## config.mk

```make
export PLATFORM = asap7
export DESIGN_NAME = sat_counter
export DESIGN_NICKNAME = d
export VERILOG_FILES = /design/src/rtl/gbt_rx_pattern_checker_sat_counter.sv
export SDC_FILE = /design/constraint.sdc
export NUM_CORES = 1
export LEC_CHECK = 0
export ABC_AREA = 1
export BUFFER_PORTS_ARGS = -buffer_cell BUFx2_ASAP7_75t_R
export CORE_ASPECT_RATIO = 1.25
export CORE_UTILIZATION = 51
export CORNER = TC
export CTS_CLUSTER_DIAMETER = 40
export DETAILED_ROUTE_END_ITERATION = 10
export PLACE_DENSITY = 0.77
export SETUP_SLACK_MARGIN = 40.0
export SYNTH_ARGS = -nofsm -noshare
export SYNTH_HDL_FRONTEND = slang
export SYNTH_SLANG_ARGS = --single-unit
export TNS_END_PERCENT = 5
```

## constraint.sdc

```tcl
# times in ps, capacitances in fF
create_clock -name clk -period 220 [get_ports clk]
set_input_delay 33 -clock clk [delete_from_list [all_inputs] [get_ports clk]]
set_output_delay 33 -clock clk [all_outputs]
set_load 1 [all_outputs]
```

## src/rtl/gbt_rx_pattern_checker_sat_counter.sv

```systemverilog
// Saturating incrementer with synchronous clear; a clear coinciding with an
// increment leaves the count at 1.
module sat_counter #(
    parameter int WIDTH = 16
) (
    input  logic             clk,
    input  logic             rst,
    input  logic             clear,
    input  logic             inc,
    output logic [WIDTH-1:0] count
);

    localparam logic [WIDTH-1:0] MAX_VAL = '1;
    localparam logic [WIDTH-1:0] ONE     = WIDTH'(1);

    always_ff @(posedge clk) begin
        if (rst) begin
            count <= '0;
        end else if (clear) begin
            count <= inc ? ONE : '0;
        end else if (inc && (count != MAX_VAL)) begin
            count <= count + ONE;
        end
    end

endmodule

```

# == Word-level counts from Yosys, hierarchy flattened ==
# Index checks and enable logic that the tools add are counted.
# word_totals
reg_bits,16
latch_bits,0
mem_bits_rw,0
romBits,0
input_bits,4
out_inout_bits,16
elab_cells,8
memories,0
# op_classes
addsub,1
multipliers,0
div_mod_pow,0
n_lt_le_gt_ge,0
n_eq_ne,1
n_shift,0
muxes,3
n_bitwise,0
n_reduce_logical,2
# ops
cell,count
2-to-1 mux 16 bit,2
"adder 16 x 1 -> 16 bit, second input constant",1
"inequality test 16 bit, second input constant",1
nonzero test 2 bit,1
logical AND 1 bit,1
2-to-1 mux 1 bit,1

# == Longest topological paths before layout ==
# Gate-level depths: netlist (run 1).
# depth
depth_word,4
mapped_depth,8
mapped_depth_nobuf,8

# == Least setup slack after synthesis (run 1) ==
# OpenSTA, ideal clock, no wires.
# synth_path
kind,register to register
start,register count[8]
end,register count[5]
setup_time_ps,21.2
t_arrival_ps,225.4
required_ps,198.8
path_slack_ps,-26.7
stages_incl_launch_ff,9
n_path_buf,1
period_less_slack_ps,246.7
cell_sequence,DFFHQNx1 -> NOR2x2 -> NAND2x2 -> NOR2x2 -> AND2x2 -> OAI21x1 -> BUFx6f -> NAND2x1 -> AOI21x1
# synth_between
elab_chain_len,3
# synth_rtl
item,line,rtl
"start, declared",10,output logic [WIDTH-1:0] count
"start signal, assigned",20,count <= inc ? ONE : '0;
"start signal, assigned",22,count <= count + ONE;
inequality test 16 bit,21,end else if (inc && (count != MAX_VAL)) begin
logical AND 1 bit,21,
nonzero test 2 bit (no source line),-,
# Every way passes these cells.
# A chain may end at the register's enable or synchronous reset.

# == Final worst setup path (run 1) ==
# layout_path
start,register count[0]
end,register count[12]
# layout_between
elab_chain_len,3
elab_cells_between_ends,6
classes_between,add/sub (1); eq/ne (1); mux (2); reduce/logical (2)
# layout_rtl
item,line
adder 16 x 1 -> 16 bit / inequality test 16 bit (equally long branches),"22, 21"
2-to-1 mux 16 bit / logical AND 1 bit (equally long branches),21
2-to-1 mux 16 bit / nonzero test 2 bit (equally long branches),-
# Several ways; a longest one is shown, not always the timed one. The select of a mux whose other input is x is not followed.

==> qor.csv, run 1 <==
metric,value,unit
status,"finished, violations left",
violations,negative setup slack,
gr-total-overflow,0,
ys_seq_area_share,27.1,%
postSynthCellCount,152,
wl_m2,119,µm
numCtsBuffers,3,
numPortBuffers,19,
synth_cell_type_count,20,
htreeDepth,1,
netlist.area_leader.share,27.1,%
cts_max_path_buffers,2,
clock-sinks,16,
p_per_area,6970,nW/µm²
reg2regPathDepth,8,
clockPowerShare,30.9,%
vias,1346,
synth_area_leaders,"DFFHQNx1 (27%), NAND2x1 (17%), AOI21x1 (13%)",
first_iter_violations,9,
timing.hold.ws,16.8,ps
post-route-util,75.5,%
wire_per_inst,1.36,µm
clk_latency,45,ps
worst-setup-path-type,reg2reg,
power_frac_comb,16.7,%
top_register,count,
clk_pin_slew,30,ps
globalplace.congestion,0.487,
grt_usage,7.74,%
start_util,54.1,%
hold_viol,0,
worstPathArrival,258,ps
peakVddDrop,4.42,mV
ys_warn_count,1,
yosys.cell_count.top_type,NAND2x1,
sw_frac_of_total,27.7,%
std_cell_rows,23,
tns,-27.3,ps
rsz0062_at_grt,yes,
die_h,8.50,µm
slew_viol_final,0,
fin_crit,225,ps
largest_register_ffs,16,
fin_area,24.0,µm²
post-place-ws,-9.70,ps
p_int,0.121,mW
synth_async_sr_flop_share,0,%
m3_length,183,µm
cp_max_fo,8,
post-route-period-util,102,%
drt-total-wl,341,µm
hpwl,286,µm
vias_per_cell,5.36,
dpl_cell_area,22.6,µm²
die_area,61.2,µm²
power_leakage,24.4,nW
timing.final.ws_setup,-4.97,ps
synth_top_area_cell,DFFHQNx1,
first_global_vias,1421,
hold_end,count[0],
reg.largest.list,count (16),
n_antenna_cell,0,
pwr-share-seq,52.4,%
syn-num-nets,156,
tritoncts,built,
avgSynthCellArea,0.113,µm²
die_w,7.20,µm
ff2ff_setup_slack,-5,ps
synth_common_cells,"NAND2x1 (34), INVx1 (23), NOR2x1 (20), AOI21x1 (19), DFFHQNx1 (16)",
dr.pass1.iters,2,
route.detailed.drc,0,
worst_setup_path_end_kind,flip-flop,
root_buffer,BUFx2,
nNetsFinal,210,
grt_pass1_wl,591,µm
pin_count,20,
synth-seq-cells,16,
synth.cell_area,17.2,µm²
drive_gt1_share,44.9,%
final_cells,251,
p_sw,0.0464,mW
relSlewSlack,78.3,%
grt_max_degree,10,
r2r_end,count[12],
finalSetupViolations,13,
critPathLaunchType,flip-flop,
fmaxAchievable,4450,MHz
drv_cap,0,
required,253,ps
hold_class,in2reg,
worstMarginPinSlew,69.3,ps
power,0.168,mW
coreArea,31.9,µm²
wl_m4,22,µm
holdCritStartpoint,rst,
dpl.cell_count,245,
skew,3.17,ps
crit-reg2reg-launch,count[0],
hold_depth,3,
ant_nets,0,
synth_ff_type,DFFHQNx1,
area_growth,39.5,%
## cell families (layout without fill, tap and decap cells)
kind of cell    Yosys count  after routing  synth area share (%)
compound gates           33             33                  21.8
xor+xnor                  1              1                 0.931
buf+inv                  28             81                  8.46
flops                    16             16                  27.1
simple gates             74             74                  41.7
## worst max-delay path by stage
| stage | startpoint | endpoint | slack (ps) | depth (start not counted) |
|---|---|---|---|---|
| after global placement | count[1] | count[14] | -5 | 7 |
| after floorplan | count[7] | count[5] | -23 | 8 |
| after global routing | count[1] | count[12] | -14 | 8 |
| final | count[0] | count[12] | -5 | 8 |
| after CTS | count[0] | count[12] | -7 | 8 |
| after detailed placement | count[0] | count[9] | -10 | 8 |
## timing repair
action	in CTS	in global routing
hold endpoints to repair	0	1
setup buffers	0	1
resized for setup	41	1
pin swaps	11	4
hold buffers	0	1
endpoints found under the setup margin	32	32
## critical path, cell delays in order (launching register included)
cell and delay, ps:
DFFHQNx1 66, NOR2x2 24, NAND2x2 17, NOR2x2 14, AND2x2 23, OAI21x1 16, BUFx6f 26, NAND2x1 11
AOI21x1 12
## power by group through the flow
stage                     Sequential (mW)  Clock (mW)  Combinational (mW)
final                              0.0879      0.0517              0.0280
after global routing               0.0880      0.0542              0.0292
after CTS                          0.0879      0.0520              0.0275
after detailed placement           0.0917           0              0.0252
after global placement             0.0917           0              0.0251
after floorplan                    0.0921           0              0.0181
## cell usage in the layout, fill, tap and decap left out
cell	netlist	layout
BUFx3	1	43
NAND2x1	34	29
NOR2x1	20	20
AOI21x1	19	19
DFFHQNx1	16	16
INVx2	0	11
INVx1	23	8
AO21x1	8	8
BUFx2	3	8
NAND2x2	1	6
AND2x2	6	6
BUFx6f	1	6
NOR2x2	5	5
OAI21x1	4	4
INVx3	0	3
NAND3x1	3	3
AND3x1	2	2
NOR3x1	2	2
INVx4	0	1
AOI22x1	1	1
OR3x1	1	1
AO31x2	1	1
XOR2x2	1	1
BUFx4f	0	1
## per-layer routing
layer  share of wire [%]  global-route usage [%]  vias up
M1                     -                       -      576
M2                    35                    14.6      701
M3                    54                    17.5       53
M4                   6.5                    2.09       16
M5                   4.4                    3.12        0
M6                     0                       0        0
M7                     0                       0        -
## area by class of cell
type | count | area, µm²
multi-input cells | 108 | 11.4
fillers | 178 | 7.81
repair buffers | 54 | 5.00
flip-flops and latches | 16 | 4.67
well taps | 46 | 1.34
inverters | 23 | 1.30
clock buffers | 4 | 0.335
Note: power is estimated with default switching activity, not from simulation.
==> run 2: changes to the inputs <==
Settings changed: CORE_ASPECT_RATIO 1.25 to default, REMOVE_ABC_BUFFERS from default to 1, SKIP_LAST_GASP from default to 1.
==> run 2 against run 1 <==
  * The run still ends with negative setup slack unresolved
  * Global-route usage fell by 0.52 points
  * Power fell by 1.3%
  * Cell count fell by 0.40%
  * Clock power fell by 2%
  * Largest power group unchanged
  * Core utilization fell by 4.3 points
  * Largest cell class unchanged
  * Critical path type unchanged
  * Register-to-register slack got worse by 8 ps
  * Wire length fell by 5.3%
  * Die area fell by 0.23%
  * First-iteration DRC count rose to 2.7 times the previous value
  * Sequential share of layout area rose by 0.59 points
==> qor.csv, run 2 (same netlist as run 1, synthesis figures left out) <==
metric,value,unit,change
fmaxAchievable,4300,MHz,-3.3%
fin_area,23.3,µm²,-3.0%
die_area,61.0,µm²,-0.23%
start_util,52.6,%,-1.5 points
crit-reg2reg-launch,count[6],,
timing.final.ws_setup,-12.7,ps,-7.69 ps
hold_viol,0,,unchanged
slew_viol_final,0,,unchanged
dpl_cell_area,22.6,µm²,-0.26%
clk_pin_slew,30,ps,about the same
status,"finished, violations left",,
vias,1368,,+1.6%
violations,negative setup slack,,
skew,4.00,ps,+0.835 ps
critPathLaunchType,flip-flop,,
die_h,7.81,µm,-8.1%
relSlewSlack,77.0,%,-1.3 points
numPortBuffers,19,,unchanged
numCtsBuffers,3,,unchanged
drt-total-wl,323,µm,-5.3%
drv_cap,0,,unchanged
m2_usage,14.2,%,-0.32 points
nNetsFinal,213,,+1.4%
tritoncts,built,,
cp_max_fo,4,,-4
root_buffer,BUFx2,,
worst_setup_path_end_kind,flip-flop,,
reg.largest.list,count (16),,
pin_count,20,,unchanged
path_cells,"NOR2x1, NAND2x2, NOR2x2, AND2x2, OAI21x1, BUFx3, NAND2x1, AOI21x1",,
dr.pass1.iters,2,,unchanged
r2r_end,count[9],,
drive_gt1_share,37.5,%,-7.4 points
cts_max_path_buffers,2,,unchanged
critPathMaxStageDelay,65,ps,about the same
n_antenna_cell,0,,unchanged
area_growth,35.4,%,
final_common_cell,BUFx3,,
htreeDepth,1,,unchanged
crit_start,count[6],,
ff2ff_setup_slack,-13,ps,-8 ps
worstMarginPinSlew,73.5,ps,+4.23 ps
clock-sinks,16,,unchanged
finalSetupViolations,16,,+3
fillers,203,,+14%
die_w,7.81,µm,+8.5%
busiest_layer,M3,,
crit_family,simple AND/OR/NAND/NOR gates,,
grt_usage,7.22,%,-0.52 points
hold_class,in2reg,,
ant_nets,0,,unchanged
largest_register_ffs,16,,unchanged
globalplace.congestion,0.472,,-3.1%
rsz0062_at_grt,yes,,
peakVddDrop,3.85,mV,-13%
hpwl,276,µm,-3.6%
clk_latency,45,ps,about the same
grt_pass1_wl,553,µm,-6.4%
route.detailed.drc,0,,unchanged
wire_per_inst,1.29,µm,-4.9%
vias_per_cell,5.47,,+2.0%
gr-total-overflow,0,,unchanged
worstSetupEndpoint,count[9],,
first_iter_violations,24,,+15
m3_usage,15.4,%,-2.0 points
crit_buf_inv,1,,unchanged
p_per_area,7090,nW/µm²,+1.7%
required,252,ps,about the same
grt_use_m4,2.50,%,+0.41 points
post-route-period-util,106,%,+3.5 points
coreArea,32.8,µm²,+2.8%
std_cell_rows,21,,-8.7%
final_cells,250,,-0.40%
post-route-util,71.2,%,-4.3 points
top_register,count,,
first_global_vias,1357,,-4.5%
worst-setup-path-type,reg2reg,,
power_leakage,22.1,nW,-9.5%
cpMaxStageDelayCell,DFFHQNx1,,
worstPathArrival,265,ps,+7 ps
holdCritStartpoint,rst,,
power,0.165,mW,-1.3%
fin_crit,233,ps,+7.69 ps
grt_max_degree,10,,unchanged
path_depth,8,,unchanged
final_cell_mix,"BUFx3 (35), NAND2x1 (31), INVx1 (23), BUFx2 (23), NOR2x1 (20)",,
dpl.cell_count,243,,-0.82%
reg2regPathDepth,8,,unchanged
run 2: cell count changes in the layout (fill, tap and decap cells not counted), sizes merged:
cell / change
BUF: +3
run 2: layout make-up:
type | instances | area, µm² | share of cell area (%)
flip-flops and latches | 16 | 4.67 | 20.0
clock buffers | 4 | 0.335 | 1.44
inverters | 23 | 1.01 | 4.31
well taps | 42 | 1.22 | 5.25
multi-input cells | 108 | 11.3 | 48.4
repair buffers | 57 | 4.81 | 20.6
run 2: worst min-delay path by stage:
stage / endpoint / slack (ps) / depth (start not counted)
2_1_floorplan: count[0] / 28 / 1
3_3_place_gp: count[6] / 54 / 2
3_5_place_dp: count[6] / 55 / 2
4_1_cts: count[6] / 0.4 / 2
5_1_grt: count[6] / 16 / 3
6_report: count[0] / 17 / 3
run 2: metrics by stage:
step | setup TNS (ps) | setup WS [ps] | hold WS, ps
after floorplan | -528 | -43.3 | 27.7
after global placement | -85.2 | -12.6 | 54.4
after detailed placement | -143 | -14.6 | 55.3
after CTS | -115 | -10.5 | 0.415
after global routing | -250 | -20.2 | 15.6
final | -110 | -12.7 | 17.4
run 2: timing repair:
item / in CTS / in global routing
setup endpoints to repair: 32 / 32
hold endpoints to repair: 0 / 2
setup buffers: 1 / 0
gates cloned: 0 / 1
hold buffers: 0 / 1
gates resized for setup: 1 / 3
pin swaps: 1 / 4
run 2: power by group:
part	switching, mW	total [mW]	leakage (nW)	internal (mW)
clock network	0.0283	0.0507	0.341	0.0223
registers	0.00112	0.0879	3.52	0.0868
logic	0.0153	0.0268	18.2	0.0115
run 2: per-layer routing:
metal  share of wire (%)  up-vias  wire [µm]
M1                     -      582          -
M2                    36      714        116
M3                    52       55        168
M4                   7.4       17         24
M5                   4.3        0         14
M6                     0        0          0
M7                     0        -          0
run 2: worst reg2reg max path: stages, from the launching register on:
cell and delay, ps:
DFFHQNx1 65, NOR2x1 25, NAND2x2 18, NOR2x2 15, AND2x2 23, OAI21x1 20, BUFx3 30, NAND2x1 12
AOI21x1 13
